**src/rtl/aliens_io_reader_pkg.sv**
```systemverilog
// Shared constants and types for the aliens I/O read path.
// Port map, idle byte, coin bit positions, reader FSM states.
package aliens_io_pkg;

  localparam int DB_W_DEF     = 4;
  localparam int DB_LIMIT_DEF = 15;

  localparam logic [1:0] ADDR_P1   = 2'd0;
  localparam logic [1:0] ADDR_P2   = 2'd1;
  localparam logic [1:0] ADDR_SYS  = 2'd2;
  localparam logic [1:0] ADDR_COIN = 2'd3;

  localparam logic [7:0] IDLE_BYTE = 8'hFF;

  localparam int COIN1_BIT = 0;
  localparam int COIN2_BIT = 1;

  typedef enum logic {
    IDLE = 1'b0,
    HOLD = 1'b1
  } rd_state_e;

  // Active-low coin: an insertion is a 1->0 step.
  function automatic logic [1:0] fall_edge(
    input logic [1:0] prev,
    input logic [1:0] cur
  );
    return prev & ~cur;
  endfunction

endpackage

```
**src/rtl/aliens_io_reader_if.sv**
```systemverilog
// CPU-side read bus of the I/O mapper.
// master = CPU decoder, slave = reader.
interface aliens_io_reader_if;
  logic       cs_n;
  logic       rd_n;
  logic [1:0] addr;
  logic [7:0] dout;
  logic       dout_oe;

  modport master (
    output cs_n,
    output rd_n,
    output addr,
    input  dout,
    input  dout_oe
  );

  modport slave (
    input  cs_n,
    input  rd_n,
    input  addr,
    output dout,
    output dout_oe
  );
endinterface

```
**src/rtl/aliens_io_reader_debounce.sv**
```systemverilog
// 8-bit synchroniser plus per-bit debounce.
// Everything advances only on ce.
module io_debounce
  import aliens_io_pkg::*;
#(
  parameter int DB_W     = DB_W_DEF,
  parameter int DB_LIMIT = DB_LIMIT_DEF
) (
  input  logic       clk,
  input  logic       Rn,
  input  logic       ce,
  input  logic [7:0] raw,
  output logic [7:0] stable
);

  localparam logic [DB_W-1:0] LIM_M1 = DB_W'(DB_LIMIT - 1);
  localparam logic [DB_W-1:0] CNT_MAX = '1;

  logic [7:0]           s1;
  logic [7:0]           s2;
  logic [7:0][DB_W-1:0] cnt;

  always_ff @(posedge clk or negedge Rn) begin
    if (!Rn) begin
      s1     <= IDLE_BYTE;
      s2     <= IDLE_BYTE;
      stable <= IDLE_BYTE;
      cnt    <= '0;
    end else if (ce) begin
      s1 <= raw;
      s2 <= s1;
      for (int i = 0; i < 8; i++) begin
        if (s2[i] == stable[i]) begin
          cnt[i] <= '0;
        end else if (cnt[i] == LIM_M1) begin
          // This sample is the DB_LIMIT-th in a row.
          stable[i] <= s2[i];
          cnt[i]    <= '0;
        end else if (cnt[i] != CNT_MAX) begin
          cnt[i] <= cnt[i] + 1'b1;
        end
      end
    end
  end

endmodule

```
**src/rtl/aliens_io_reader.sv**
```systemverilog
// CPU input reader: debounced switch snapshot on read,
// sticky coin flags cleared by a coin-latch read.
module aliens_io_reader
  import aliens_io_pkg::*;
#(
  parameter int DB_W     = DB_W_DEF,
  parameter int DB_LIMIT = DB_LIMIT_DEF
) (
  input  logic                 clk,
  input  logic                 Rn,
  input  logic                 ce,
  input  logic [7:0]           in_p1_n,
  input  logic [7:0]           in_p2_n,
  input  logic [7:0]           in_sys_n,
  aliens_io_reader_if.slave    bus,
  output logic [1:0]           coin_pulse
);

  logic [7:0] p1_s;
  logic [7:0] p2_s;
  logic [7:0] sys_s;

  io_debounce #(.DB_W(DB_W), .DB_LIMIT(DB_LIMIT)) u_p1 (
    .clk    (clk),
    .Rn     (Rn),
    .ce     (ce),
    .raw    (in_p1_n),
    .stable (p1_s)
  );

  io_debounce #(.DB_W(DB_W), .DB_LIMIT(DB_LIMIT)) u_p2 (
    .clk    (clk),
    .Rn     (Rn),
    .ce     (ce),
    .raw    (in_p2_n),
    .stable (p2_s)
  );

  io_debounce #(.DB_W(DB_W), .DB_LIMIT(DB_LIMIT)) u_sys (
    .clk    (clk),
    .Rn     (Rn),
    .ce     (ce),
    .raw    (in_sys_n),
    .stable (sys_s)
  );

  rd_state_e  state;
  rd_state_e  state_nx;
  logic [7:0] dout_q;
  logic [7:0] dout_nx;
  logic       oe_q;
  logic       oe_nx;
  logic       coin_rd;
  logic       coin_rd_nx;
  logic [1:0] coin_now;
  logic [1:0] coin_prev;
  logic [1:0] coin_edge;
  logic [1:0] sticky;
  logic [1:0] sticky_nx;
  logic [1:0] clr;
  logic [7:0] rd_mux;
  logic       rd_act;

  assign rd_act    = !bus.cs_n && !bus.rd_n;
  assign coin_now  = {sys_s[COIN2_BIT], sys_s[COIN1_BIT]};
  assign coin_edge = fall_edge(coin_prev, coin_now);

  always_comb begin
    rd_mux = IDLE_BYTE;
    unique case (bus.addr)
      ADDR_P1:   rd_mux = p1_s;
      ADDR_P2:   rd_mux = p2_s;
      ADDR_SYS:  rd_mux = sys_s;
      ADDR_COIN: rd_mux = {6'b0, sticky};
    endcase
  end

  always_comb begin
    state_nx   = state;
    dout_nx    = dout_q;
    oe_nx      = oe_q;
    coin_rd_nx = coin_rd;
    clr        = 2'b00;
    unique case (state)
      IDLE: begin
        if (rd_act) begin
          dout_nx    = rd_mux;
          oe_nx      = 1'b1;
          coin_rd_nx = (bus.addr == ADDR_COIN);
          state_nx   = HOLD;
        end
      end
      HOLD: begin
        if (!rd_act) begin
          oe_nx      = 1'b0;
          coin_rd_nx = 1'b0;
          state_nx   = IDLE;
          // Clear only what the CPU actually saw.
          if (coin_rd) clr = dout_q[1:0];
        end
      end
    endcase
    // A coin edge in the clear cycle must not be lost.
    sticky_nx = (sticky & ~clr) | coin_edge;
  end

  always_ff @(posedge clk or negedge Rn) begin
    if (!Rn) begin
      state      <= IDLE;
      dout_q     <= IDLE_BYTE;
      oe_q       <= 1'b0;
      coin_rd    <= 1'b0;
      coin_prev  <= 2'b11;
      sticky     <= 2'b00;
      coin_pulse <= 2'b00;
    end else begin
      state      <= state_nx;
      dout_q     <= dout_nx;
      oe_q       <= oe_nx;
      coin_rd    <= coin_rd_nx;
      coin_prev  <= coin_now;
      sticky     <= sticky_nx;
      coin_pulse <= coin_edge;
    end
  end

  assign bus.dout    = dout_q;
  assign bus.dout_oe = oe_q;

endmodule

```
**src/flat_wrapper.sv**
```systemverilog
// flat-port wrapper written by rule: the top's interface ports become plain ports
module aliens_io_reader_flat import aliens_io_pkg::*;
#(
  parameter int DB_W     = DB_W_DEF,
  parameter int DB_LIMIT = DB_LIMIT_DEF
)
  (clk, Rn, ce, in_p1_n, in_p2_n, in_sys_n, coin_pulse, bus_cs_n, bus_rd_n, bus_addr, bus_dout, bus_dout_oe);
  aliens_io_reader_if bus_i ();
  input  logic clk;
  input  logic Rn;
  input  logic ce;
  input  logic [7:0] in_p1_n;
  input  logic [7:0] in_p2_n;
  input  logic [7:0] in_sys_n;
  output logic [1:0] coin_pulse;
  input wire logic [$bits(bus_i.cs_n)-1:0] bus_cs_n;
  input wire logic [$bits(bus_i.rd_n)-1:0] bus_rd_n;
  input wire logic [$bits(bus_i.addr)-1:0] bus_addr;
  output wire logic [$bits(bus_i.dout)-1:0] bus_dout;
  output wire logic [$bits(bus_i.dout_oe)-1:0] bus_dout_oe;
  assign bus_i.cs_n = bus_cs_n;
  assign bus_i.rd_n = bus_rd_n;
  assign bus_i.addr = bus_addr;
  assign bus_dout = bus_i.dout;
  assign bus_dout_oe = bus_i.dout_oe;
  aliens_io_reader #(.DB_W(DB_W), .DB_LIMIT(DB_LIMIT)) u_core (.clk(clk), .Rn(Rn), .ce(ce), .in_p1_n(in_p1_n), .in_p2_n(in_p2_n), .in_sys_n(in_sys_n), .bus(bus_i), .coin_pulse(coin_pulse));
endmodule
```
**config.mk**
```make
export PLATFORM = ihp-sg13g2
export DESIGN_NAME = aliens_io_reader_flat
export DESIGN_NICKNAME = d
export VERILOG_FILES = /design/src/rtl/aliens_io_reader_pkg.sv /design/src/rtl/aliens_io_reader_if.sv /design/src/rtl/aliens_io_reader_debounce.sv /design/src/rtl/aliens_io_reader.sv /design/src/flat_wrapper.sv
export SDC_FILE = /design/constraint.sdc
export NUM_CORES = 1
export LEC_CHECK = 0
export BUFFER_PORTS_ARGS = -buffer_cell sg13g2_buf_2
export CAP_MARGIN = 10
export CELL_PAD_IN_SITES_DETAIL_PLACEMENT = 0
export CELL_PAD_IN_SITES_GLOBAL_PLACEMENT = 1
export CORE_MARGIN = 25
export CORE_UTILIZATION = 46
export CTS_CLUSTER_SIZE = 4
export DETAILED_ROUTE_END_ITERATION = 6
export PLACE_DENSITY_LB_ADDON = 0.2
export SLEW_MARGIN = 20
export SYNTH_ARGS = -nofsm -noshare
export SYNTH_HDL_FRONTEND = slang
export SYNTH_SLANG_ARGS = --single-unit
```
**constraint.sdc**
```tcl
create_clock -name clk -period 0.9 [get_ports clk]
set_clock_uncertainty 0.2 [all_clocks]
set_input_delay 0.09 -clock clk [delete_from_list [all_inputs] [get_ports clk]]
set_output_delay 0.09 -clock clk [all_outputs]
set_load 0.005 [all_outputs]
```
==> PnR_summary.wiki, run 1 <==
{| class="wikitable"
! Metric !! Value
|-
| Outcome || finished, violations left
|-
| Violations in the final reports || negative hold slack, max-fanout violations, negative setup slack
|-
| Worst-path clk slew || 30 ps
|-
| Net total in the final layout || 1460
|-
| Gp weighted congestion || 0.476
|-
| Data required time of the critical path || 950 ps
|-
| H-tree lvl count || 5
|-
| Antenna cells || 0
|-
| Sort of element at the start of the critical path || flip-flop
|-
| Total detailed-routing wirelength || 31600 um
|-
| First-pass GRT wire length || 51200 um
|-
| Fraction of final layout cells sized beyond drive strength 1 || 30.9%
|-
| Slew at the pin closest to its max-slew limit || 211 ps
|-
| Hpwl dp || 22400 um
|-
| Crit path DAT || 1040 ps
|-
| Buffers added on ports || 41
|-
| Vias after detailed routing || 8441
|-
| Floorplan core area || 37900 um^2
|-
| Number of buffers on the longest clock path || 3
|-
| Critical path fanouts, max || 4
|-
| Count of nets left with antenna violations after detail routing || 0
|-
| Sequential group share of total power || 53.6%
|-
| Total nets after synthesis || 1048
|-
| Worst Path Class, Setup || flip-flop to flip-flop
|-
| Per-instance average area after synthesis || 17.7 um^2
|-
| Initial antenna violation count || 0
|-
| Final Hold Vio Count || 17
|-
| Metal3 demand-to-capacity share in global routing || 10.8%
|-
| Site Rows || 51
|-
| Register area share after synthesis || 50.4%
|-
| GRT Max-Usage Layer || Metal2
|-
| Number of cells after detailed placement || 1289
|-
| Part of the total power dissipated in combinational logic || 14.4%
|-
| Metal4 Resource Use GR || 0.0843%
|-
| Layout Cells excl Fill || 1434
|-
| Total negative setup slack || -1890 ps
|-
| Cell area after synthesis || 18000 um^2
|-
| Net Switching || 0.00485 W
|-
| Final cycle utilization of the critical path || 109%
|-
| Total of endpoints with negative setup slack in the final report || 63
|-
| Register area || 9280 um^2
|-
| Die extent in y || 248 um
|-
| Power density over the cells || 1040 nW/um^2
|-
| Remaining DRCs || 0
|-
| Area of the die || 61300 um^2
|-
| Global routing Metal2 resource utilization || 16.8%
|-
| Area growth syn-to-layout || 31.1%
|-
| Most common flop cell mapped by yosys || sg13g2_dfrbpq_1
|-
| Number of clock sinks seen by CTS || 185
|-
| Internal || 0.0197 W
|-
| Number of pins with negative max-slew slack in the final report || 0
|-
| Share of total power in the clock network || 32.1%
|-
| Register bit count reported by yosys || 185
|-
| TritonRoute pass-1 iters || 5
|-
| Post-synthesis cell count || 1017
|-
| Aggregate global routing overflow || 0
|-
| Smallest hold slack || -142 ps
|-
| Via density per instance || 5.89
|-
| Final critical-path setup slack || -80.7 ps
|-
| Min-Delay Path Class || primary input to flip-flop
|-
| Max-cap violations || 0
|-
| Num ports || 42
|-
| Drt wl/cell || 22.0 um
|-
| DRT iter0 DRCs || 455
|-
| Largest vdd supply drop || 19.8 mV
|-
| Slew HR || 91.6%
|-
| Total area of multi-input combinational cells || 7460 um^2
|-
| CP Capture Type || flip-flop
|-
| Layout fillers || 1904
|-
| Leakage || 1100 nW
|-
| Switching Fraction || 19.7%
|-
| Pin count of the biggest net entering global routing || 17
|-
| Pre-CTS setup slack || -239 ps
|-
| CTS Buf Count || 49
|-
| Number of tap instances || 0
|-
| Core occupancy in the finished layout || 62.1%
|-
| Max-fanout violation count || 1
|-
| Distinct cells, synth || 31
|-
| Clock tree from TritonCTS || done
|-
| Synthesis warning total || 1
|-
| Tot GR Track Use || 6.77%
|-
| Vias in the first global route || 8520
|-
| Initial cell density of the core || 47.4%
|-
| Unrepaired setup endpoints after global routing || yes
|-
| Chip width || 248 um
|-
| Upper clock frequency limit || 1020 MHz
|-
| Root Buffer || sg13g2_buf_8
|-
| Clk Latency, worst-skew pair || 370 ps
|-
| Shortest clock period the worst path allows after layout || 981 ps
|}
-- logic make-up (layout without fill, tap and decap cells) --
family,Yosys count,count (layout),synth area share [%]
xor+xnor,44,44,3.55
buf+inv,129,546,9.87
compound gates,298,298,15.5
flops,185,185,50.4
simple gates,300,300,14.2
mux,61,61,6.39
-- sequential cells by signal, summed over array words and instances (netlist names), 2 cells and up --
| signal | cells |
|---|---|
| u_core.u_p2.cnt | 32 |
| u_core.u_p1.cnt | 32 |
| u_core.u_p2.s2 | 8 |
| u_core.u_p1.s2 | 8 |
| u_core.u_sys.s2 | 8 |
| u_core.bus.dout | 8 |
| u_core.u_p2.stable | 8 |
| u_core.u_sys.s1 | 8 |
| u_core.coin_prev | 2 |
| u_core.coin_pulse | 2 |
| u_core.u_sys.stable | 8 |
| u_core.u_p1.s1 | 8 |
| u_core.u_sys.cnt | 32 |
| u_core.u_p2.s1 | 8 |
| u_core.sticky | 2 |
| u_core.u_p1.stable | 8 |
-- metal layers --
metal   up-vias  wire length [um]
Metal1     4506                 -
Metal2     3796             17200
Metal3      139             13600
Metal4        0               730
Metal5        -                 0
-- synth_stat cells, types with 7 or more instances --
master | n | share of area, %
sg13g2_a21oi_1 | 34 | 1.7
sg13g2_a22oi_1 | 46 | 2.8
sg13g2_buf_1 | 13 | 0.52
sg13g2_buf_2 | 29 | 1.5
sg13g2_buf_4 | 24 | 1.9
sg13g2_buf_8 | 35 | 4.6
sg13g2_dfrbpq_1 | 185 | 50
sg13g2_inv_1 | 24 | 0.73
sg13g2_mux2_1 | 58 | 5.9
sg13g2_nand2_1 | 147 | 5.9
sg13g2_nand2_2 | 11 | 0.67
sg13g2_nand2b_1 | 12 | 0.61
sg13g2_nand3_1 | 22 | 1.1
sg13g2_nand3b_1 | 11 | 0.78
sg13g2_nand4_1 | 24 | 1.5
sg13g2_nor2_1 | 15 | 0.61
sg13g2_nor2b_1 | 15 | 0.76
sg13g2_nor3_1 | 27 | 1.4
sg13g2_o21ai_1 | 217 | 11
sg13g2_or2_1 | 7 | 0.35
sg13g2_xnor2_1 | 31 | 2.5
sg13g2_xor2_1 | 13 | 1.0
-- layout make-up --
cell class                      instances  area share [%]
Sequential cell                       185            39.4
Multi-Input combinational cell        703            31.7
Timing Repair Buffer                  464            21.7
Clock buffer                           49            6.38
Inverter                               26           0.739
Clock inverter                          7           0.162
-- worst max-delay path: stages (launching register included) --
cell and delay, ps:
sg13g2_dfrbpq_2 200, sg13g2_nand3_1 130, sg13g2_buf_2 120, sg13g2_nor2_2 60
sg13g2_mux2_1 160
-- cell usage in the layout, fill, tap and decap left out, types with 2 or more instances in the layout --
cell type / n
sg13g2_nor3_2: 21
sg13g2_nand4_1: 24
sg13g2_nand3b_1: 11
sg13g2_a21oi_1: 27
sg13g2_and3_1: 5
sg13g2_nand2_2: 44
sg13g2_dfrbpq_2: 119
sg13g2_buf_1: 245
sg13g2_xnor2_1: 31
sg13g2_o21ai_1: 217
sg13g2_nor2_2: 5
sg13g2_nand3_1: 22
sg13g2_dlygate4sd2_1: 4
sg13g2_nor2_1: 12
sg13g2_nor3_1: 6
sg13g2_mux2_1: 58
sg13g2_nand2b_1: 12
sg13g2_buf_8: 86
sg13g2_nor2b_2: 2
sg13g2_xor2_1: 13
sg13g2_mux4_1: 2
sg13g2_or2_1: 7
sg13g2_nor2b_1: 13
sg13g2_buf_2: 117
sg13g2_a21oi_2: 7
sg13g2_buf_16: 24
sg13g2_nand2_1: 114
sg13g2_buf_4: 6
sg13g2_inv_2: 6
sg13g2_dlygate4sd3_1: 31
sg13g2_dfrbpq_1: 66
sg13g2_a22oi_1: 46
sg13g2_inv_4: 4
sg13g2_inv_1: 23
-- path summary, 6_finish.rpt --
| kind | start | end | slack [ps] | cells after the start |
|---|---|---|---|---|
| min reg2reg | u_core.coin_prev[0] | u_core.coin_pulse[0] | 30 | 1 |
| max reg2reg | u_core.u_sys.cnt[22] | u_core.u_sys.stable[5] | -80 | 4 |
| max | u_core.u_sys.cnt[22] | u_core.u_sys.stable[5] | -80 | 4 |
| min in group asynchronous | Rn | u_core.u_p2.s1[4] | 220 | 3 |
| max in group asynchronous | Rn | u_core.u_p1.stable[4] | 60 | 4 |
| min | ce | u_core.u_p2.cnt[13] | -140 | 4 |
-- through the flow --
stage                     power (W)  area [um^2]  hold WS (ps)
after floorplan              0.0153        18200         -28.6
after global placement       0.0159        20300          26.1
after detailed placement     0.0160        20300          26.8
after CTS                    0.0242        22800          -167
after global routing         0.0255        23600          -149
final                        0.0246        23600          -142
-- power by group through the flow --
| stage | logic, W | registers (W) | clock network [W] |
|---|---|---|---|
| global route | 0.00388 | 0.0133 | 0.00837 |
| floorplan | 0.00258 | 0.0127 | 0 |
| detailed placement | 0.00291 | 0.0131 | 0 |
| finish | 0.00353 | 0.0132 | 0.00788 |
| CTS | 0.00316 | 0.0131 | 0.00799 |
| global placement | 0.00286 | 0.0131 | 0 |
-- what timing repair did --
action                                 4_1_cts  5_1_grt
hold buffers                                33        3
endpoints found under the hold margin      159       28
setup buffers                               24       37
resized for setup                          101      127
pin swaps                                   71      159
setup endpoints to repair                  102      142
Power figures use the tool's default switching activity.
==> inputs of run 2 (changes only) <==
--- a/config.mk
+++ b/config.mk
@@ -9,6 +9,7 @@
 export CAP_MARGIN = 10
 export CELL_PAD_IN_SITES_DETAIL_PLACEMENT = 0
 export CELL_PAD_IN_SITES_GLOBAL_PLACEMENT = 1
+export CORE_ASPECT_RATIO = 1.25
 export CORE_MARGIN = 25
 export CORE_UTILIZATION = 46
 export CTS_CLUSTER_SIZE = 4
==> PnR_summary.wiki, run 2 (synthesis gave the netlist of run 1 again) <==
{| class="wikitable"
! Metric !! Value
|-
| Outcome || finished, violations left
|-
| Violations in the final reports || negative hold slack, max-fanout violations, negative setup slack
|-
| First-pass GRT wire length || 51000 um
|-
| Unrepaired setup endpoints after global routing || yes
|-
| Upper clock frequency limit || 1000 MHz
|-
| Total length of routed Metal4 wires || 847 um
|-
| Number of pins with negative max-slew slack in the final report || 0
|-
| H-tree lvl count || 5
|-
| Initial antenna violation count || 0
|-
| Internal || 0.0198 W
|-
| Clk Latency, worst-skew pair || 370 ps
|-
| Pre-CTS setup slack || -263 ps
|-
| Antenna cells || 0
|-
| Cell at the slowest stage of the critical path || sg13g2_dlygate4sd3_1
|-
| Sequential group share of total power || 53.3%
|-
| Highest routed layer || Metal5
|-
| Final Hold Vio Count || 32
|-
| Num ports || 42
|-
| Net Switching || 0.00486 W
|-
| Smallest hold slack || -141 ps
|-
| Area growth syn-to-layout || 34.4%
|-
| Sort of element at the start of the critical path || primary input
|-
| Aggregate global routing overflow || 0
|-
| Most common cell after layout, fill and taps aside || sg13g2_buf_1
|-
| Number of buffers on the longest clock path || 3
|-
| Chip width || 227 um
|-
| Leading registers by flop count || u_core.u_p1.cnt (32), u_core.u_p2.cnt (32), u_core.u_sys.cnt (32)
|-
| Final critical-path setup slack || -96.9 ps
|-
| Final cycle utilization of the critical path || 111%
|-
| Slew at the pin closest to its max-slew limit || 248 ps
|-
| Vias after detailed routing || 8487
|-
| Min-Delay Path Class || primary input to flip-flop
|-
| Total detailed-routing wirelength || 32600 um
|-
| Largest vdd supply drop || 22.4 mV
|-
| Clock tree from TritonCTS || done
|-
| Most frequent cells in the layout || 258 x sg13g2_buf_1, 217 x sg13g2_o21ai_1, 125 x sg13g2_dfrbpq_2, 113 x sg13g2_buf_2, 111 x sg13g2_nand2_1
|-
| Worst Path Class, Setup || primary input to asynchronous set/reset pin
|-
| Max-cap violations || 0
|-
| Fraction of final layout cells sized beyond drive strength 1 || 31.0%
|-
| Count of nets left with antenna violations after detail routing || 0
|-
| Layout fillers || 1931
|-
| Routed length on Metal2 || 18700 um
|-
| Site Rows || 58
|-
| Root Buffer || sg13g2_buf_8
|-
| Detailed-routed wire length on Metal3 || 13000 um
|-
| Data required time of the critical path || 940 ps
|-
| Drt wl/cell || 22.0 um
|-
| Vias in the first global route || 8466
|-
| Part of the total power dissipated in combinational logic || 14.8%
|-
| Number of clock sinks seen by CTS || 185
|-
| Number of tap instances || 0
|-
| Die extent in y || 271 um
|-
| Switching Fraction || 19.7%
|-
| Total of endpoints with negative setup slack in the final report || 90
|-
| Power density over the cells || 1020 nW/um^2
|-
| TritonRoute pass-1 iters || 5
|-
| Shortest clock period the worst path allows after layout || 997 ps
|-
| Initial cell density of the core || 46.5%
|-
| Floorplan core area || 38600 um^2
|-
| Max-fanout violation count || 1
|-
| Via density per instance || 5.74
|-
| Remaining DRCs || 0
|-
| Buffers added on ports || 41
|-
| DRT iter0 DRCs || 481
|-
| Most prevalent standard cell on the critical path || sg13g2_buf_16
|-
| CP Capture Type || asynchronous set/reset pin
|-
| Crit path DAT || 1040 ps
|-
| Leakage || 1110 nW
|-
| Critical path fanouts, max || 8
|-
| Worst-path cell chain || buf_2 > buf_16 > buf_16 > dlygate4sd3_1 > buf_8
|-
| Core occupancy in the finished layout || 62.6%
|-
| Pin count of the biggest net entering global routing || 17
|-
| Slew HR || 90.1%
|-
| Share of total power in the clock network || 31.9%
|-
| CTS Buf Count || 49
|-
| Worst-path clk slew || 30 ps
|-
| Gp weighted congestion || 0.477
|-
| Net total in the final layout || 1504
|-
| Area of the die || 61500 um^2
|-
| Largest stage delay on the critical path || 510 ps
|-
| Tot GR Track Use || 6.87%
|-
| Hpwl dp || 22200 um
|}
run 2: cell count changes in the layout (fill, tap and decap cells not counted), sizes merged:
cell / before / now
dlygate4sd3: 31 / 59
buf: 478 / 496
dlygate4sd2: 4 / 3
run 2: routing by layer:
| metal | up-vias | GRT usage (%) |
|---|---|---|
| Metal1 | 4608 | - |
| Metal2 | 3708 | 18.1 |
| Metal3 | 169 | 10.1 |
| Metal4 | 2 | 0.143 |
| Metal5 | - | 0 |
run 2: critical path, delay by kind of cell:
family / cells / cell delay (ps)
buffers and inverters: 5 / 930
run 2: power groups by stage:
stage	Sequential (W)	Combinational, W	Clock (W)
detailed placement	0.0130	0.00289	0
floorplan	0.0127	0.00258	0
CTS	0.0130	0.00320	0.00800
finish	0.0132	0.00366	0.00789
global route	0.0132	0.00402	0.00836
global placement	0.0130	0.00285	0
run 2: cell type report:
| type | instances | area [um^2] | share of cell area (%) |
|---|---|---|---|
| Sequential cell | 185 | 9290 | 38.4 |
| Clock inverter | 7 | 38.1 | 0.158 |
| Timing Repair Buffer | 508 | 5660 | 23.4 |
| Multi-Input combinational cell | 703 | 7470 | 30.9 |
| Clock buffer | 50 | 1510 | 6.25 |
| Inverter | 26 | 187 | 0.773 |
run 2: per-stage QoR:
stage | total power [W] | hold WS, ps | instances | cell area (um^2) | setup TNS (ps)
floorplan | 0.0153 | -28.6 | 1017 | 18200 | -224
global placement | 0.0159 | 31.0 | 1292 | 20200 | -25440
detailed placement | 0.0159 | 33.1 | 1293 | 20300 | -27990
CTS | 0.0242 | -186 | 1433 | 23200 | -4840
global route | 0.0256 | -143 | 1479 | 24200 | -8170
finish | 0.0247 | -141 | 1479 | 24200 | -2900
run 2: worst paths after layout:
kind                            slack [ps]                start  depth (start not counted)                     to
worst min register to register          40  u_core.coin_prev[0]                          1   u_core.coin_pulse[0]
max in group clk                       -90             bus_cs_n                          7     u_core.bus.dout[6]
worst max register to register         -60  u_core.u_p2.cnt[24]                          4    u_core.u_p2.cnt[26]
worst max-delay path                  -100                   Rn                          5  u_core.u_p1.stable[0]
worst min-delay path                  -140                   ce                          4    u_core.u_sys.cnt[0]
min in group asynchronous               60                   Rn                          3     u_core.u_sys.s1[3]
run 2: repair_timing:
| item | CTS | global route |
|---|---|---|
| pin swaps | 69 | 160 |
| setup endpoints to repair | 108 | 234 |
| setup buffers | 30 | 43 |
| hold buffers | 53 | 19 |
| gates resized for setup | 101 | 148 |
| hold endpoints to repair | 182 | 99 |
==> inputs of run 3 (changes only) <==
--- a/config.mk
+++ b/config.mk
@@ -11,7 +11,7 @@
 export CELL_PAD_IN_SITES_GLOBAL_PLACEMENT = 1
 export CORE_ASPECT_RATIO = 1.25
 export CORE_MARGIN = 25
-export CORE_UTILIZATION = 46
+export CORE_UTILIZATION = 50
 export CTS_CLUSTER_SIZE = 4
 export DETAILED_ROUTE_END_ITERATION = 6
 export PLACE_DENSITY_LB_ADDON = 0.2
==> constraint.sdc (replaced) <==
create_clock -name clk -period 0.99 [get_ports clk]
set_clock_uncertainty 0.2 [all_clocks]
set_input_delay 0.099 -clock clk [delete_from_list [all_inputs] [get_ports clk]]
set_output_delay 0.099 -clock clk [all_outputs]
set_load 0.005 [all_outputs]
==> PnR_summary.wiki, run 3 (synthesis gave the netlist of run 1 again) <==
{| class="wikitable"
! Metric !! Value
|-
| Critical path fanouts, max || 6
|-
| Pin count of the biggest net entering global routing || 17
|-
| Aggregate global routing overflow || 0
|-
| Shortest clock period the worst path allows after layout || 1000 ps
|-
| CP Capture Type || flip-flop
|-
| Total power draw || 0.0217 W
|-
| Layout Cells excl Fill || 1350
|-
| Pre-CTS setup slack || -202 ps
|-
| Antenna cells || 0
|-
| Clock tree from TritonCTS || done
|-
| Number of buffers on the longest clock path || 3
|-
| Slew HR || 90.9%
|-
| Remaining DRCs || 0
|-
| Final Hold Vio Count || 24
|-
| Number of cells after detailed placement || 1190
|-
| Fraction of final layout cells sized beyond drive strength 1 || 20.7%
|-
| Drt wl/cell || 22.5 um
|-
| Vias in the first global route || 8022
|-
| Hold endpoint || u_core.u_p1.cnt[24]
|-
| Largest stage delay on the critical path || 400 ps
|-
| Slack of the worst reg-to-reg path || 30 ps
|-
| Leakage || 973 nW
|-
| Slew at the pin closest to its max-slew limit || 228 ps
|-
| Number of pins with negative max-slew slack in the final report || 0
|-
| H-tree lvl count || 5
|-
| Vias after detailed routing || 8001
|-
| Gp weighted congestion || 0.488
|-
| Power density over the cells || 968 nW/um^2
|-
| Cell at the slowest stage of the critical path || sg13g2_dlygate4sd3_1
|-
| Unrepaired setup endpoints after global routing || yes
|-
| Most common cell after layout, fill and taps aside || sg13g2_o21ai_1
|-
| Violations in the final reports || negative hold slack, max-fanout violations, negative setup slack
|-
| Number of tap instances || 0
|-
| Area growth syn-to-layout || 25.0%
|-
| Buffers added on ports || 41
|-
| Via density per instance || 5.93
|-
| Floorplan core area || 35100 um^2
|-
| Smallest hold slack || -92.4 ps
|-
| Site Rows || 55
|-
| Count of nets left with antenna violations after detail routing || 0
|-
| Worst-path clk slew || 30 ps
|-
| Data required time of the critical path || 1030 ps
|-
| Area of the die || 57500 um^2
|-
| Hpwl dp || 21400 um
|-
| Worst Path Class, Setup || primary input to flip-flop
|-
| First-pass GRT wire length || 48500 um
|-
| Total detailed-routing wirelength || 30400 um
|-
| Num ports || 42
|-
| Die extent in y || 262 um
|-
| End of the worst register-to-register path || u_core.bus.dout[2]
|-
| Chip width || 220 um
|-
| Clk Latency, worst-skew pair || 370 ps
|-
| Number of buffer and inverter instances along the worst setup path || 5
|-
| Worst-case reg-to-reg path depth || 4
|-
| Outcome || finished, violations left
|-
| Net total in the final layout || 1376
|-
| Root Buffer || sg13g2_buf_8
|-
| Most prevalent standard cell on the critical path || sg13g2_buf_8
|-
| Upper clock frequency limit || 1000 MHz
|-
| Leading registers by flop count || u_core.u_p1.cnt (32), u_core.u_p2.cnt (32), u_core.u_sys.cnt (32)
|-
| Min-Delay Path Class || primary input to flip-flop
|-
| Total length of routed Metal4 wires || 559 um
|-
| Crit path max-delay family || buffers and inverters
|-
| Layout fillers || 1738
|-
| Sort of element at the start of the critical path || primary input
|-
| Final cycle utilization of the critical path || 101%
|-
| Worst-path cell chain || buf_4 > inv_4 > buf_8 > buf_8 > dlygate4sd3_1 > nor3_1 > a21oi_1 > o21ai_1
|-
| Worst reg2reg path startpoint || u_core.u_p1.stable[2]
|-
| Max-cap violations || 0
|-
| Crit path DAT || 1040 ps
|-
| TritonRoute pass-1 iters || 5
|-
| Total of endpoints with negative setup slack in the final report || 2
|-
| DRT iter0 DRCs || 363
|-
| Initial antenna violation count || 0
|-
| Most frequent cells in the layout || 217 x sg13g2_o21ai_1, 171 x sg13g2_buf_1, 142 x sg13g2_dfrbpq_1, 134 x sg13g2_nand2_1, 83 x sg13g2_buf_2
|-
| Tot GR Track Use || 6.96%
|-
| Hold-critical path depth || 6
|-
| CTS Buf Count || 49
|-
| Number of clock sinks seen by CTS || 185
|-
| Max-fanout violation count || 1
|-
| Detailed-routed wire length on Metal3 || 12600 um
|-
| Largest vdd supply drop || 17.6 mV
|-
| Routed length on Metal2 || 17200 um
|-
| Worst hold start || ce
|-
| Final critical-path setup slack || -9.69 ps
|-
| Initial cell density of the core || 51.2%
|}
run 3: cell count changes in the layout (fill, tap and decap cells not counted), moves of 23 or more:
cell	previous run	this run
sg13g2_buf_1	258	171
sg13g2_dfrbpq_1	60	142
sg13g2_dfrbpq_2	125	43
sg13g2_buf_2	113	83
sg13g2_nand2_1	111	134
sg13g2_nand2_2	47	24
run 3: timing repair:
action                                  in CTS  in global routing
pin swaps                                    0                 50
endpoints found under the setup margin      10                 85
setup buffers                                6                 32
hold endpoints to repair                    84                 43
hold buffers                                52                 16
gates resized for setup                     17                 86
gates cloned                                 0                  0
run 3: cell type report:
class	count	area, um^2	area share (%)
Clock buffer	49	1500	6.70
Clock inverter	7	38.1	0.170
Inverter	26	171	0.759
Multi-Input combinational cell	703	7220	32.2
Sequential cell	185	9140	40.7
Timing Repair Buffer	380	4380	19.5
run 3: worst max-delay path by stage:
stage	start	cells past startpoint	slack, ps	to
CTS	u_core.bus.dout[5]	2	-10	bus_dout[5]
finish	ce	8	-10	u_core.u_p1.cnt[9]
floorplan	u_core.u_p2.cnt[25]	4	30	u_core.u_p2.stable[6]
detailed placement	ce	7	-200	u_core.u_sys.cnt[10]
global route	u_core.u_p2.cnt[3]	4	-50	u_core.u_p2.cnt[0]
global placement	ce	7	-170	u_core.u_sys.cnt[10]
run 3: per-stage QoR:
step / cell area [um^2] / hold slack (ps) / setup TNS (ps) / util [%]
2_1_floorplan: 18000 / -19.6 / 0 / -
3_3_place_gp: 19200 / 26.4 / -11460 / 54.7
3_5_place_dp: 19200 / 32.1 / -12090 / 54.7
4_1_cts: 21700 / -72.2 / -24.4 / 61.7
5_1_grt: 22500 / -111 / -614 / 63.9
6_report: 22500 / -92.4 / -11.1 / 63.9
run 3: worst register-to-register path, stage delays in order, from the launching register on:
cell             delay (ps)
sg13g2_dfrbpq_2         200
sg13g2_mux2_1           110
sg13g2_or2_1            100
sg13g2_o21ai_1          100
sg13g2_o21ai_1          120
run 3: report_power, final:
part	internal, W	switching (W)	total [W]
Clock	0.00481	0.00235	0.00716
Sequential	0.0113	0.000599	0.0119
Combinational	0.00141	0.00128	0.00269
Total	0.0175	0.00423	0.0217
run 3: routing by layer:
metal / track usage (%) / up-vias / share of wire [%]
Metal1: - / 4352 / -
Metal4: 0.0607 / 0 / 1.8
Metal2: 17.8 / 3538 / 57
Metal5: 0 / - / 0
Metal3: 10.7 / 111 / 41
